`src/rtl/fft_pkg.sv`:
```
// Shared FFT definitions: default sizes, the controller state encoding and
// the bit-reversal helper used to map natural-order bins onto core slots.
package fft_pkg;

  localparam int FFT_N     = 8;
  localparam int FFT_WIDTH = 12;

  typedef enum logic [1:0] {
    ST_LOAD,
    ST_START,
    ST_WAIT,
    ST_UNLOAD
  } fft_state_e;

  // Reverses the low aw bits of value; bits above aw come back as zero.
  function automatic logic [31:0] bitrev(input logic [31:0] value, input int aw);
    logic [31:0] r;
    r = '0;
    for (int i = 0; i < 32; i++) begin
      if (i < aw) r[i] = value[aw-1-i];
    end
    return r;
  endfunction

endpackage

```
`src/rtl/fft8_stream_ctrl.sv`:
```
// Frame sequencer around the FFT core: streams N samples into the core, starts it,
// waits for done under a watchdog, then streams N bins out in natural order.
module fft8_stream_ctrl
  import fft_pkg::*;
#(
  parameter int N          = FFT_N,
  parameter int WIDTH      = FFT_WIDTH,
  parameter int OUT_BITREV = 1,
  parameter int TIMEOUT    = 64
) (
  input  logic                     clk,
  input  logic                     rst,
  input  logic                     s_valid,
  output logic                     s_ready,
  input  logic [WIDTH-1:0]         s_re,
  input  logic [WIDTH-1:0]         s_im,
  input  logic                     s_last,
  output logic                     m_valid,
  input  logic                     m_ready,
  output logic [WIDTH-1:0]         m_re,
  output logic [WIDTH-1:0]         m_im,
  output logic                     m_last,
  output logic                     core_load,
  output logic [$clog2(N)-1:0]     core_load_addr,
  output logic [WIDTH-1:0]         core_data_re,
  output logic [WIDTH-1:0]         core_data_im,
  output logic                     core_start,
  input  logic                     core_done,
  output logic [$clog2(N)-1:0]     core_out_addr,
  input  logic [WIDTH-1:0]         core_out_re,
  input  logic [WIDTH-1:0]         core_out_im,
  output logic                     err_len,
  output logic                     err_timeout,
  output logic [15:0]              frame_cnt
);

  localparam int AW = $clog2(N);
  localparam int WW = $clog2(TIMEOUT);

  fft_state_e       state_q, state_d;
  logic [AW-1:0]    in_cnt_q, in_cnt_d;
  logic [AW-1:0]    out_cnt_q, out_cnt_d;
  logic [WW-1:0]    wd_cnt_q, wd_cnt_d;
  logic [15:0]      frame_cnt_q, frame_cnt_d;

  always_ff @(posedge clk) begin
    if (rst) begin
      state_q     <= ST_LOAD;
      in_cnt_q    <= '0;
      out_cnt_q   <= '0;
      wd_cnt_q    <= '0;
      frame_cnt_q <= '0;
    end else begin
      state_q     <= state_d;
      in_cnt_q    <= in_cnt_d;
      out_cnt_q   <= out_cnt_d;
      wd_cnt_q    <= wd_cnt_d;
      frame_cnt_q <= frame_cnt_d;
    end
  end

  // All strobes and valids are gated by rst so they drop in the reset cycle itself.
  always_comb begin
    state_d        = state_q;
    in_cnt_d       = in_cnt_q;
    out_cnt_d      = out_cnt_q;
    wd_cnt_d       = wd_cnt_q;
    frame_cnt_d    = frame_cnt_q;
    s_ready        = 1'b0;
    m_valid        = 1'b0;
    m_last         = 1'b0;
    m_re           = core_out_re;
    m_im           = core_out_im;
    core_load      = 1'b0;
    core_load_addr = in_cnt_q;
    core_data_re   = s_re;
    core_data_im   = s_im;
    core_start     = 1'b0;
    core_out_addr  = '0;
    err_len        = 1'b0;
    err_timeout    = 1'b0;

    if (!rst) begin
      case (state_q)
        ST_LOAD: begin
          s_ready = 1'b1;
          if (s_valid) begin
            core_load = 1'b1;
            if (in_cnt_q == AW'(N-1)) begin
              // A full frame is processed even when s_last is missing.
              state_d  = ST_START;
              in_cnt_d = '0;
              err_len  = !s_last;
            end else if (s_last) begin
              in_cnt_d = '0;
              err_len  = 1'b1;
            end else begin
              in_cnt_d = in_cnt_q + 1'b1;
            end
          end
        end
        ST_START: begin
          core_start = 1'b1;
          wd_cnt_d   = '0;
          state_d    = ST_WAIT;
        end
        ST_WAIT: begin
          if (core_done) begin
            state_d   = ST_UNLOAD;
            out_cnt_d = '0;
          end else if (wd_cnt_q == WW'(TIMEOUT-1)) begin
            err_timeout = 1'b1;
            state_d     = ST_LOAD;
          end else begin
            wd_cnt_d = wd_cnt_q + 1'b1;
          end
        end
        ST_UNLOAD: begin
          m_valid = 1'b1;
          if (OUT_BITREV != 0) core_out_addr = AW'(bitrev(32'(out_cnt_q), AW));
          else                 core_out_addr = out_cnt_q;
          m_last = (out_cnt_q == AW'(N-1));
          if (m_ready) begin
            out_cnt_d = out_cnt_q + 1'b1;
            if (m_last) begin
              frame_cnt_d = frame_cnt_q + 16'd1;
              state_d     = ST_LOAD;
            end
          end
        end
        default: state_d = ST_LOAD;
      endcase
    end
  end

  assign frame_cnt = rst ? 16'd0 : frame_cnt_q;

endmodule

```
`config.mk`:
```
export PLATFORM = ihp-sg13g2
export DESIGN_NAME = fft8_stream_ctrl
export DESIGN_NICKNAME = d
export VERILOG_FILES = /design/src/rtl/fft_pkg.sv /design/src/rtl/fft8_stream_ctrl.sv
export SDC_FILE = /design/constraint.sdc
export NUM_CORES = 1
export LEC_CHECK = 0
export BUFFER_PORTS_ARGS = -buffer_cell sg13g2_buf_2
export CORE_MARGIN = 22
export CORE_UTILIZATION = 47
export CTS_CLUSTER_SIZE = 5
export DETAILED_ROUTE_END_ITERATION = 6
export HOLD_SLACK_MARGIN = 0.12
export MAX_ROUTING_LAYER = Metal4
export PLACE_DENSITY_LB_ADDON = 0.1
export RECOVER_POWER = 50
export SLEW_MARGIN = 20
export SYNTH_ARGS = -nofsm -noshare
export SYNTH_HDL_FRONTEND = slang
export SYNTH_SLANG_ARGS = --single-unit
```
`constraint.sdc`:
```
create_clock -name clk -period 1.2 [get_ports clk]
set_input_delay 0.18 -clock clk [delete_from_list [all_inputs] [get_ports clk]]
set_output_delay 0.18 -clock clk [all_outputs]
set_load 0.005 [all_outputs]
```
### After elaboration in Yosys (flattened, before gate mapping)

Index checks and enable logic that the tools add are counted.

| storage, ports and cells | value |
|---|---|
| flip-flop bits (word level) | 30 |
| latch bits | 0 |
| RAM bits | 0 |
| ROM bits | 0 |
| input port bits | 54 |
| word-level logic and storage cells | 70 |
| memories | 0 |

| cells by class | value |
|---|---|
| $add $sub $neg | 4 |
| $mul | 0 |
| div/mod/pow operators | 0 |
| order comparisons | 0 |
| equality and inequality tests | 14 |
| shifts and indexed selects | 0 |
| muxes and demuxes | 38 |
| bitwise operators | 0 |
| reductions and logical operators | 9 |

Operators by type and width:

| operator | number |
|---|---|
| $mux 1 | 20 |
| $mux 3 | 6 |
| $add 16x1->16 const B | 1 |
| $mux 16 | 1 |
| $ne 2x2->1 const B | 7 |
| $mux 2 | 6 |
| $mux 6 | 2 |
| $pmux 6 s2 | 1 |
| $reduce_and 3->1 | 3 |
| $pmux 2 s4 | 1 |
| $add 3x1->3 const B | 2 |
| $add 6x1->6 const B | 1 |
| $eq 3x3->1 const B | 2 |
| $eq 6x6->1 const B | 1 |
| $pmux 3 s2 | 1 |
| $reduce_and 5->1 | 1 |
| $eq 2x2->1 const B | 2 |
| $reduce_bool 2->1 | 2 |
| $ne 3x3->1 const B | 1 |
| $eq 2x1->1 const B | 1 |
| $logic_not 2->1 | 1 |
| $reduce_and 2->1 | 1 |
| $logic_not 1->1 | 1 |

### Longest topological paths before layout

Gate-level depths: netlist of the first run.

| logic depth | value |
|---|---|
| word-level depth | 5 |
| mapped depth | 7 |
| gate-level depth less buffers | 4 |

### Worst setup path before layout of the first run

Ideal clock, no wire load.

| timing path | value |
|---|---|
| path kind | register -> register |
| start point | register out_cnt_q[0] |
| end point | register frame_cnt_q[7] |
| library setup time | 126 ps |
| arrival | 934 ps |
| data required time | 1074 ps |
| setup slack | 140 ps |
| stages on the path, launching flop included | 8 |
| clock period less this slack | 1060 ps |
| path through | dfrbpq_1 > and4_1 > buf_8 > nand4_1 > buf_4 > buf_16 > or3_1 > a21oi_1 |

| between the ends | value |
|---|---|
| cells in the longest elaborated chain, start to end | 2 |

Ends and longest elaborated chain:

| element | RTL line | text |
|---|---|---|
| from (decl) | fft8_stream_ctrl.sv:42 | `logic [AW-1:0] out_cnt_q, out_cnt_d;` |
| from (signal assigned) | fft8_stream_ctrl.sv:56 | `out_cnt_q <= out_cnt_d;` |
| $eq 3x3->1 | fft8_stream_ctrl.sv:122 | `m_last = (out_cnt_q == AW'(N-1));` |
| $reduce_and 3->1 (no source line) | - |  |
| to (signal assigned) | fft8_stream_ctrl.sv:58 | `frame_cnt_q <= frame_cnt_d;` |
| to (decl) | fft8_stream_ctrl.sv:44 | `logic [15:0] frame_cnt_q, frame_cnt_d;` |

No other way between the ends.
A chain may end at the register's enable or synchronous reset.

### Worst setup path after layout of the first run

| timing path | value |
|---|---|
| start point | register state_q[0] |
| end point | output m_last |

| between the ends | value |
|---|---|
| cells in the longest elaborated chain, start to end | 3 |

Ends and longest elaborated chain:

| element | RTL line | text |
|---|---|---|
| from (decl) | fft8_stream_ctrl.sv:40 | `fft_state_e state_q, state_d;` |
| from (signal assigned) | fft8_stream_ctrl.sv:54 | `state_q <= state_d;` |
| $eq 2x2->1 | fft8_stream_ctrl.sv:84 | `case (state_q)` |
| $mux 1 | fft8_stream_ctrl.sv:84 |  |
| $mux 1 | fft8_stream_ctrl.sv:83 | `if (!rst) begin` |
| to (decl) | fft8_stream_ctrl.sv:22 | `output logic m_last,` |

No other way between the ends.

==> metrics.csv, run 1 <==
stage,metric,value,unit
run_status,status,completed,
critical_path,crit_fanout,4,
synthesis,synth_compound_area_share,10.08,%
synthesis,synth_comb_area_leader,simple AND/OR/NAND/NOR gates,
power,power,1.935,mW
global_route,grt.total_usage,7.261,%
worst_hold_path,worstHoldStart,rst,
worst_hold_path,min_path_type,primary input to flip-flop,
floorplanning,pin_count,131,
clock_network,htreeDepth,3,
sta,setup_ws,0.06534,ns
cells_and_area,area_growth,12.43,%
global_route,antenna_found_initial,0,
drt,vias_per_cell,5.401,
drt,wl_per_cell,20.46,um
synthesis,synth_warnings,1,
synthesis,muxShareOfSynthArea,2.007,%
worst_hold_path,whs_endpoint,out_cnt_q[2]$_SDFFE_PP0P_,
sta,finClkSkew,0.006162,ns
global_route,grt_pass1_vias,1754,
global_route,gr-total-overflow,0,
floorplanning,core_area,7679,um^2
critical_path,r2r_slack,0.09,ns
clock_network,cts_buffers,9,
sta,period_share,94.56,%
critical_path,cp.arrival,0.95,ns
clock_network,root_buffer,buf_4,
synthesis,yosys.area_share.simple,28.93,%
critical_path,critPathRequiredTime,1.02,ns
sta,final_hold_viol_count,0,
drt,ant_nets,0,
clock_network,cts.sinks,30,
critical_path,critPathLaunchType,flip-flop,
floorplanning,chipWidth,132.8,um
floorplanning,rows,23,
cells_and_area,antennaDiodeCount,0,
power,p_leak,232.1,nW
synthesis,synth_area,3707,um^2
cells_and_area,seq_area,1473,um^2
sta,rsz0062_at_grt,true,
power,power.share.combinational,3.3,%
cells_and_area,n_fill_cell,473,
power,p_sw,0.2799,mW
worst_hold_path,hold_path_depth,2,
drt,routed-via-count,1685,
clock_network,clkLatencyLatePin,0.22,ns
floorplanning,die_h,132.8,um
critical_path,ff2ff_path_depth,6,
sta,maxSlewHeadroom,91.16,%
synthesis,yosysTopAreaCell,dfrbpq_1,
sta,worst_pin_slew,0.2216,ns
place,portBuffers,34,
synthesis,syn_area_per_cell,13.99,um^2
drt,routed_wl,6385,um
place,dp_hpwl,4896,um
global_route,grt_pass1_wl,10350,um
cells_and_area,drive_above_1_share,19.23,%
power,cellPowerDensity,464.3,nW/um^2
sta,drv_fanout,0,
clock_network,clkSlewWorstSetupHoldPaths,0.04,ns
synthesis,ys_ff_latch,30,
critical_path,critPathKind,flip-flop to output port,
cells_and_area,layout_common_cells,"34 x buf_2, 30 x tiehi, 29 x buf_1",
drt,drcViolationCount,0,
synthesis,synth-seq-area-share,39.65,%
clock_network,cts_tree,done,
floorplanning,start_util,48.28,%
synthesis,yosys-top-cells-area,"dfrbpq_1 40%, buf_1 11%, a21oi_1 4.2%",
job,drv_cap,0,
critical_path,worstReg2RegEnd,frame_cnt_q[5]$_SDFFE_PP0P_,
power,power.internal,1.655,mW
synthesis,post-synth-top-area-fraction,39.65,%
power,power_frac_seq,70.1,%
global_route,grt_max_degree,9,
drt,drt_first_pass_iters,4,
drt,drtIter0Drc,66,
sta,max_freq,881.3,MHz
cells_and_area,multi_input_area,1662,um^2
sta,setup_viol,0,
sta,slew_violations,0,
sta,final.min_clock_period,1.135,ns
cells_and_area,final_common_cell,buf_2,
power,clock_power_share,26.6,%
power,ir_drop,7.303,mV
synthesis,synth.distinct_cells,33,
place,gp_congestion,0.6536,
critical_path,reg2reg_from,state_q[0]$_SDFFE_PP0P_,
cells_and_area,nNetsFinal,366,
place,dpl_worst_slack,-0.001437,ns
critical_path,cp-end-kind,output port,
floorplanning,nWellTaps,0,
power,p_sw_share,14.46,%
clock_network,clock_path_buffers,2,
floorplanning,dieArea,17640,um^2
synthesis,synth_xor_area_share,3.133,%
synthesis,synthCells,265,
## how the worst max path moves through the flow
| stage | start | endpoint |
|---|---|---|
| detailed placement | m_ready | frame_cnt_q[11]$_SDFFE_PP0P_ |
| CTS | state_q[1]$_SDFFE_PP0P_ | err_timeout |
| global placement | m_ready | frame_cnt_q[11]$_SDFFE_PP0P_ |
| global route | state_q[0]$_SDFFE_PP0P_ | m_last |
| finish | state_q[0]$_SDFFE_PP0P_ | m_last |
| floorplan | out_cnt_q[0]$_SDFFE_PP0P_ | frame_cnt_q[7]$_SDFFE_PP0P_ |
## critical path, cell delays in order (launching register included)
cell,delay [ns]
dfrbpq_2,0.21
and2_2,0.11
nor2b_2,0.11
and2_1,0.11
and3_1,0.12
buf_2,0.07
## power by group through the flow
stage / Clock (mW) / Sequential [mW] / Combinational [mW]
floorplan: 0 / 1.37 / 0.0719
global placement: 0 / 1.37 / 0.0594
detailed placement: 0 / 1.37 / 0.0607
CTS: 0.534 / 1.36 / 0.0613
global route: 0.568 / 1.36 / 0.0741
finish: 0.514 / 1.36 / 0.0640
## cell families (layout without fill, tap and decap cells)
family | after synthesis | count (layout)
muxes | 4 | 4
AOI/OAI and AO/OA | 39 | 39
xor gates and xnor gates | 8 | 8
other | 1 | 30
buffers and inverters | 71 | 89
and+or+nand+nor | 112 | 112
DFF | 30 | 30
## layer usage
layer,GRT usage (%),wire (um),vias up
Metal5,-,0,-
Metal4,0.1335,63,0
Metal3,7.722,2630,20
Metal2,13.78,3690,730
Metal1,-,-,935
## synthesized netlist by cell type, drive strengths merged
| library cell | count |
|---|---|
| nor2 | 18 |
| inv | 9 |
| nor2b | 17 |
| xor2 | 5 |
| dfrbpq | 30 |
| a221oi | 3 |
| xnor2 | 3 |
| and3 | 7 |
| or3 | 8 |
| nand3b | 3 |
| buf | 62 |
| nand2b | 6 |
| a21oi | 17 |
| o21ai | 17 |
| and2 | 10 |
| nor4 | 3 |
| and4 | 2 |
| nand4 | 7 |
| nand3 | 8 |
| or2 | 2 |
| nor3 | 5 |
| a22oi | 2 |
| mux2 | 4 |
| tiehi | 1 |
| or4 | 2 |
| nand2 | 14 |
## final cells by class
class                           instances  area share [%]
Clock buffer                            9           3.135
Clock inverter                          2          0.2612
Inverter                                9           1.175
Multi-Input combinational cell        163           39.88
Sequential cell                        30           35.35
Tie cell                               30           5.224
Timing Repair Buffer                   69           14.98
## metrics by stage
step | util (%) | cells | hold slack [ns] | setup TNS, ns | instance area, um^2
after floorplan | - | 294 | 0.2847 | 0 | 3917
after global placement | 50.57 | 290 | 0.3092 | 0 | 3883
after detailed placement | 50.57 | 290 | 0.3125 | -0.002579 | 3883
after CTS | 52.98 | 303 | 0.1478 | 0 | 4068
after global routing | 54.28 | 312 | 0.1524 | -0.01580 | 4168
final | 54.28 | 312 | 0.1542 | 0 | 4168
## state kept, by name (all words and copies together) (netlist names)
register / flops
core_load_addr: 3
frame_cnt_q: 16
out_cnt_q: 3
state_q: 2
wd_cnt_q: 6
## timing repair
action | 4_1_cts | 5_1_grt
hold buffers | 0 | 0
resized for setup | 8 | 6
endpoints found under the setup margin | 5 | 6
pin swaps | 1 | 6
setup buffers | 2 | 9
Power figures use the tool's default switching activity.
==> run 2, diff against run 1 <==
Settings changed: PLACE_DENSITY from default to 0.85, PLACE_DENSITY_LB_ADDON 0.1 to default.
==> metrics.csv, run 2 (same netlist as run 1, synthesis figures left out) <==
stage,metric,value,unit,change
run_status,status,completed,,unchanged
power,ir_drop,4.982,mV,was 7.303 mV
critical_path,crit_path_max_incr_delay,0.21,ns,about the same
critical_path,critPathTopFamily,simple AND/OR/NAND/NOR gates,,unchanged
drt,drt_first_pass_iters,4,,unchanged
worst_hold_path,whs_endpoint,core_load_addr[0]$_SDFFE_PP0P_,,was out_cnt_q[2]$_SDFFE_PP0P_
global_route,use_metal3,7.278,%,was 7.722%
power,power_frac_seq,70.2,%,was 70.1%
worst_hold_path,hold_path_depth,4,,was 2
cells_and_area,final_common_cell,buf_2,,unchanged
cells_and_area,antennaDiodeCount,0,,unchanged
drt,vias_per_cell,5.641,,was 5.401
global_route,grt.total_usage,7.357,%,was 7.261%
power,power,1.933,mW,was 1.935 mW
critical_path,ff2ff_path_depth,6,,unchanged
job,drv_cap,0,,unchanged
critical_path,critPathKind,flip-flop to output port,,unchanged
critical_path,cp.arrival,0.95,ns,about the same
cells_and_area,top_regs,"frame_cnt_q (16), wd_cnt_q (6)",,unchanged
drt,drtIter0Drc,109,,was 66
drt,ant_nets,0,,unchanged
sta,hold_slack,0.2072,ns,was 0.1542 ns
cells_and_area,layout_common_cells,"36 x buf_2, 30 x tiehi, 25 x dfrbpq_1",,"was 34 x buf_2, 30 x tiehi, 29 x buf_1"
critical_path,critPathLaunchType,flip-flop,,unchanged
worst_hold_path,worstHoldStart,s_last,,was rst
critical_path,reg2reg_from,state_q[1]$_SDFFE_PP0P_,,was state_q[0]$_SDFFE_PP0P_
clock_network,htreeDepth,3,,unchanged
floorplanning,rows,23,,unchanged
global_route,antenna_found_initial,0,,unchanged
cells_and_area,top_register,frame_cnt_q,,unchanged
drt,routed_wl,6669,um,was 6385 um
floorplanning,nWellTaps,0,,unchanged
drt,drcViolationCount,0,,unchanged
cells_and_area,fin_util,53.00,%,was 54.28%
place,portBuffers,34,,unchanged
sta,finClkSkew,0.003681,ns,was 0.006162 ns
sta,drv_fanout,0,,unchanged
critical_path,crit_chain,and2_2 -> nor2b_2 -> and2_1 -> and3_1 -> buf_2,,unchanged
global_route,grt_max_degree,9,,unchanged
clock_network,clkSlewWorstSetupHoldPaths,0.04,ns,about the same
critical_path,cp-end-kind,output port,,unchanged
cells_and_area,nNetsFinal,358,,was 366
floorplanning,start_util,48.28,%,unchanged
floorplanning,dieArea,17640,um^2,unchanged
critical_path,crit_fanout,6,,was 4
cells_and_area,area_growth,9.790,%,was 12.43%
sta,final.min_clock_period,1.133,ns,was 1.135 ns
critical_path,crit_slowest_cell,dfrbpq_2,,unchanged
place,gp_congestion,0.6389,,was 0.6536
cells_and_area,drive_above_1_share,19.74,%,was 19.23%
clock_network,clkLatencyLatePin,0.22,ns,about the same
sta,period_share,94.44,%,was 94.56%
sta,final_hold_viol_count,0,,unchanged
worst_hold_path,min_path_type,primary input to flip-flop,,unchanged
clock_network,cts_buffers,9,,unchanged
power,cellPowerDensity,475.1,nW/um^2,was 464.3 nW/um^2
power,p_sw,0.2800,mW,was 0.2799 mW
sta,fin_setup_tns,0,ns,unchanged
global_route,grt_busiest_layer,Metal2,,unchanged
power,p_sw_share,14.48,%,was 14.46%
clock_network,cts.sinks,30,,unchanged
power,power.internal,1.653,mW,was 1.655 mW
clock_network,clock_path_buffers,2,,unchanged
sta,max_freq,882.4,MHz,was 881.3 MHz
power,power.share.combinational,3.1,%,was 3.3%
sta,setup_viol,0,,unchanged
sta,worst_pin_slew,0.1766,ns,was 0.2216 ns
global_route,grt_use_metal4,0.1335,%,unchanged
drt,routed-via-count,1715,,"was 1,685"
clock_network,root_buffer,buf_4,,unchanged
floorplanning,die_h,132.8,um,unchanged
critical_path,critPathRequiredTime,1.02,ns,about the same
place,dp_hpwl,5254,um,was 4896 um
sta,maxSlewHeadroom,92.96,%,was 91.16%
power,clock_power_share,26.7,%,was 26.6%
global_route,grt_pass1_wl,10320,um,"was 10,350 um"
critical_path,crit_buf_inv,1,,unchanged
sta,slew_violations,0,,unchanged
critical_path,r2r_slack,0.10,ns,was 0.09 ns
drt,wl_per_cell,21.94,um,was 20.46 um
cells_and_area,largest_register_ff_count,16,,unchanged
power,p_leak,238.0,nW,was 232.1 nW
floorplanning,chipWidth,132.8,um,unchanged
clock_network,cts_tree,done,,unchanged
global_route,gr-total-overflow,0,,unchanged
global_route,grt_use_metal2,14.69,%,was 13.78%
sta,setup_ws,0.06669,ns,was 0.06534 ns
place,dpl_worst_slack,0.01433,ns,was -0.001437 ns
floorplanning,pin_count,131,,unchanged
global_route,grt_pass1_vias,1690,,"was 1,754"
floorplanning,core_area,7679,um^2,unchanged
critical_path,worstReg2RegEnd,frame_cnt_q[10]$_SDFFE_PP0P_,,was frame_cnt_q[5]$_SDFFE_PP0P_
==> run 2: cell count changes in the layout (fill, tap and decap cells not counted) <==
cell,change
and4_1,+1
and4_2,-1
buf_1,-6
buf_2,+2
buf_4,-2
buf_8,-2
dfrbpq_1,-3
dfrbpq_2,+3
==> run 2: worst register-to-register path: cells and delay by family, from the launching register on <==
kind	cells	stage delay, ns
DFF	1	0.21
and+or+nand+nor	3	0.48
buffers and inverters	2	0.23
AOI/OAI and AO/OA	1	0.07
==> run 2: routing by layer <==
layer	vias up	wire length, um
Metal5	-	0
Metal4	0	189
Metal3	42	2641
Metal2	760	3838
Metal1	913	-
==> run 2: power groups by stage <==
stage                     sequential, mW  combinational, mW  clock (mW)
after detailed placement            1.37             0.0588           0
after global routing                1.36             0.0690       0.580
final                               1.36             0.0606       0.515
after floorplan                     1.37             0.0719           0
after global placement              1.37             0.0575           0
after CTS                           1.36             0.0596       0.531
==> run 2: cell type report <==
type                            count  area (um^2)
Fill cell                         456         3609
Multi-Input combinational cell    163         1660
Sequential cell                    30         1479
Timing Repair Buffer               61        522.5
Tie cell                           30        217.7
Clock buffer                        9        130.6
Inverter                            9        48.99
Clock inverter                      2        10.89
==> run 2: per-stage QoR <==
step / cells / cell area (um^2)
floorplan: 294 / 3917
global route: 304 / 4070
finish: 304 / 4070
CTS: 297 / 3993
global placement: 286 / 3836
detailed placement: 286 / 3836
==> run 2: what timing repair did <==
item                                   in CTS  in global routing
gates cloned                                0                  0
setup buffers                               0                  7
setup endpoints to repair                   7                  9
hold buffers                                0                  0
resized for setup                           5                 11
pin swaps                                   0                  4
endpoints found under the hold margin       0                  0
==> run 2: worst max-delay path by stage <==
stage | slack, ns | startpoint | depth (start not counted) | endpoint
after floorplan | 0.14 | out_cnt_q[0]$_SDFFE_PP0P_ | 7 | frame_cnt_q[7]$_SDFFE_PP0P_
after global placement | 0.04 | m_ready | 7 | frame_cnt_q[8]$_SDFFE_PP0P_
after detailed placement | 0.01 | m_ready | 7 | frame_cnt_q[8]$_SDFFE_PP0P_
after CTS | -0.03 | state_q[0]$_SDFFE_PP0P_ | 5 | m_last
after global routing | -0.03 | state_q[0]$_SDFFE_PP0P_ | 5 | core_start
final | 0.07 | state_q[1]$_SDFFE_PP0P_ | 5 | m_last
==> run 3, diff against run 2 <==
Settings changed: ABC_AREA from default to 1, CORE_UTILIZATION 47 to 44, PLACE_DENSITY 0.85 to 0.83.
==> metrics.csv, run 3 <==
stage,metric,value,unit,change
critical_path,critPathLaunchType,flip-flop,,unchanged
cells_and_area,final_common_cell,buf_1,,was buf_2
sta,drv_fanout,0,,unchanged
clock_network,clkLatencyLatePin,0.22,ns,about the same
synthesis,synth_warnings,1,,unchanged
critical_path,ff2ff_path_depth,11,,was 6
cells_and_area,nNetsFinal,379,,was 358
place,dpl.cell_count,304,,was 286
global_route,grt.total_usage,6.723,%,was 7.357%
worst_hold_path,whs_endpoint,frame_cnt_q[9]$_SDFFE_PP0P_,,was core_load_addr[0]$_SDFFE_PP0P_
floorplanning,die_h,130.0,um,was 132.8 um
critical_path,worstReg2RegEnd,frame_cnt_q[13]$_SDFFE_PP0P_,,was frame_cnt_q[10]$_SDFFE_PP0P_
power,ir_drop,2.547,mV,was 4.982 mV
drt,drtIter0Drc,75,,was 109
synthesis,yosysTopAreaCell,dfrbpq_1,,unchanged
drt,wl_per_cell,17.91,um,was 21.94 um
clock_network,cts.sinks,30,,unchanged
sta,max_freq,748.5,MHz,was 882.4 MHz
drt,routed_wl,5910,um,was 6669 um
sta,setup_viol,8,,was 0
sta,period_share,111.3,%,was 94.44%
floorplanning,chipWidth,130.0,um,was 132.8 um
sta,final_hold_viol_count,0,,unchanged
global_route,grt_busiest_layer,Metal2,,unchanged
sta,maxSlewHeadroom,93.41,%,was 92.96%
synthesis,synth_area,3253,um^2,was 3707 um^2
clock_network,clock_path_buffers,2,,unchanged
synthesis,synth-seq-area-share,45.18,%,was 39.65%
critical_path,critPathRequiredTime,1.29,ns,was 1.02 ns
power,p_leak,204.5,nW,was 238.0 nW
drt,drt_first_pass_iters,4,,unchanged
synthesis,synthCells,257,,was 265
synthesis,ys_ff_latch,30,,unchanged
sta,rsz0062_at_grt,true,,
cells_and_area,top_regs,"frame_cnt_q (16), wd_cnt_q (6)",,unchanged
clock_network,root_buffer,buf_4,,unchanged
clock_network,postCtsHoldBufs,0,,unchanged
synthesis,synth_common_cells,"53 x buf_1, 38 x nor2_1, 35 x inv_1",,"was 57 x buf_1, 30 x dfrbpq_1, 18 x nor2_1"
cells_and_area,area_growth,24.54,%,was 9.790%
drt,drcViolationCount,0,,unchanged
floorplanning,start_util,45.79,%,was 48.28%
place,portBuffers,34,,unchanged
synthesis,synth_most_common_cell,buf_1,,unchanged
synthesis,ys.flop_type,dfrbpq_1,,unchanged
cells_and_area,top_register,frame_cnt_q,,unchanged
global_route,grt_use_metal2,11.70,%,was 14.69%
run_status,violations,negative setup slack,,
synthesis,post-synth-top-area-fraction,45.18,%,was 39.65%
floorplanning,rows,22,,was 23
floorplanning,nWellTaps,0,,unchanged
clock_network,clkSlewWorstSetupHoldPaths,0.04,ns,about the same
place,dp_hpwl,4507,um,was 5254 um
floorplanning,pin_count,131,,unchanged
clock_network,cts_buffers,9,,unchanged
critical_path,crit_buf_inv,3,,was 1
cells_and_area,fin_util,57.02,%,was 53.00%
critical_path,critPathKind,flip-flop to flip-flop,,was flip-flop to output port
job,drv_cap,0,,unchanged
global_route,grt_pass1_wl,9338,um,"was 10,320 um"
sta,final.min_clock_period,1.336,ns,was 1.133 ns
cells_and_area,drive_above_1_share,26.97,%,was 19.74%
critical_path,cp.arrival,1.43,ns,was 0.95 ns
power,cellPowerDensity,529.1,nW/um^2,was 475.1 nW/um^2
sta,setup_ws,-0.1360,ns,was 0.06669 ns
critical_path,cp_common_cell,nor3_2,,
synthesis,syn_area_per_cell,12.66,um^2,was 13.99 um^2
run_status,status,"complete, but fails checks",,was completed
clock_network,cts_tree,done,,unchanged
critical_path,crit_chain,nand3_1 -> nor2_2 -> nand4_1 -> buf_2 -> nor3_2 -> nand4_1 -> buf_4 -> buf_2 -> nor3_2 -> nor2_1 -> nor3_2,,was and2_2 -> nor2b_2 -> and2_1 -> and3_1 -> buf_2
critical_path,r2r_slack,-0.14,ns,was 0.10 ns
drt,vias_per_cell,5.018,,was 5.641
worst_hold_path,worstHoldStart,rst,,was s_last
sta,slew_violations,0,,unchanged
cells_and_area,layout_common_cells,"44 x buf_1, 41 x buf_2, 31 x nor2_1",,"was 36 x buf_2, 30 x tiehi, 25 x dfrbpq_1"
global_route,grt_pass1_vias,1631,,"was 1,690"
global_route,use_metal3,7.790,%,was 7.278%
drt,routed-via-count,1656,,"was 1,715"
global_route,antenna_found_initial,0,,unchanged
critical_path,cp.depth,11,,was 5
worst_hold_path,min_path_type,primary input to flip-flop,,unchanged
floorplanning,core_area,7105,um^2,was 7679 um^2
cells_and_area,final_cells,330,,was 304
synthesis,synth.distinct_cells,20,,was 33
sta,hold_slack,0.1452,ns,was 0.2072 ns
synthesis,yosys-top-cells-area,"dfrbpq_1 45%, buf_1 12%, nor2_1 8.5%",,"was dfrbpq_1 40%, buf_1 11%, a21oi_1 4.2%"
critical_path,critPathTopFamily,simple AND/OR/NAND/NOR gates,,unchanged
global_route,gr-total-overflow,0,,unchanged
cells_and_area,antennaDiodeCount,0,,unchanged
sta,finClkSkew,0.007116,ns,was 0.003681 ns
clock_network,htreeDepth,3,,unchanged
worst_hold_path,hold_path_depth,2,,was 4
critical_path,crit_slowest_cell,dfrbpq_1,,was dfrbpq_2
global_route,grt_use_metal4,0.3266,%,was 0.1335%
drt,ant_nets,0,,unchanged
critical_path,crit_path_max_incr_delay,0.18,ns,was 0.21 ns
critical_path,cp-end-kind,flip-flop,,was output port
floorplanning,dieArea,16900,um^2,"was 17,640 um^2"
critical_path,crit_fanout,4,,was 6
cells_and_area,largest_register_ff_count,16,,unchanged
global_route,grt_max_degree,9,,unchanged
place,gp_congestion,0.6383,,was 0.6389
critical_path,reg2reg_from,out_cnt_q[1]$_SDFFE_PP0P_,,was state_q[1]$_SDFFE_PP0P_
sta,worst_pin_slew,0.1653,ns,was 0.1766 ns
==> run 3: cell types whose count changed after synthesis, moves of 8 or more <==
cell | before | now
and2_1 | 9 | 0
inv_1 | 9 | 35
nor2_1 | 18 | 38
nor3_1 | 4 | 23
o21ai_1 | 17 | 9
or3_1 | 8 | 0
==> run 3: logic make-up after synthesis <==
family	count (synthesis)	share of synthesized area (%)
and+or+nand+nor	109	28.67
buffers and inverters	88	17.68
DFF	30	45.18
AOI/OAI and AO/OA	29	8.254
other	1	0.2231
==> run 3: per-layer routing <==
| layer | vias up | routed length (um) |
|---|---|---|
| Metal5 | - | 0 |
| Metal4 | 0 | 162 |
| Metal3 | 46 | 2377 |
| Metal1 | 904 | - |
| Metal2 | 706 | 3371 |
==> run 3: where the power goes <==
group          switching, mW  internal (mW)
Sequential           0.00623           1.37
Combinational          0.115         0.0690
Clock                  0.254          0.325
Total                  0.376           1.77
==> run 3: how the worst max path moves through the flow <==
stage / startpoint / to / slack, ns
after detailed placement: m_ready / frame_cnt_q[15]$_SDFFE_PP0P_ / -0.20
after floorplan: out_cnt_q[1]$_SDFFE_PP0P_ / frame_cnt_q[15]$_SDFFE_PP0P_ / -0.24
final: out_cnt_q[1]$_SDFFE_PP0P_ / frame_cnt_q[13]$_SDFFE_PP0P_ / -0.14
after global routing: out_cnt_q[1]$_SDFFE_PP0P_ / frame_cnt_q[15]$_SDFFE_PP0P_ / -0.31
after CTS: out_cnt_q[2]$_SDFFE_PP0P_ / frame_cnt_q[15]$_SDFFE_PP0P_ / -0.16
after global placement: m_ready / frame_cnt_q[15]$_SDFFE_PP0P_ / -0.13
==> run 3: timing repair <==
item,CTS,global route
pin swaps,6,7
setup buffers,4,6
setup endpoints to repair,14,22
gates cloned,0,0
gates resized for setup,17,15
==> run 3: cell type report <==
cell class / count / area, um^2
Fill cell: 421 / 3054
Sequential cell: 30 / 1475
Multi-Input combinational cell: 138 / 1303
Timing Repair Buffer: 81 / 669.5
Tie cell: 30 / 217.7
Inverter: 35 / 208.7
Clock buffer: 14 / 166.9
Clock inverter: 2 / 10.89
==> run 3: metrics by stage <==
step	area [um^2]	total power [mW]	worst slack, ns	setup TNS (ns)
floorplan	3469	1.521	-0.2439	-0.8140
global placement	3676	1.544	-0.1302	-0.3578
detailed placement	3676	1.546	-0.1974	-0.6763
CTS	3957	2.134	-0.1649	-0.6241
global route	4052	2.220	-0.3084	-2.199
finish	4052	2.144	-0.1360	-0.6357
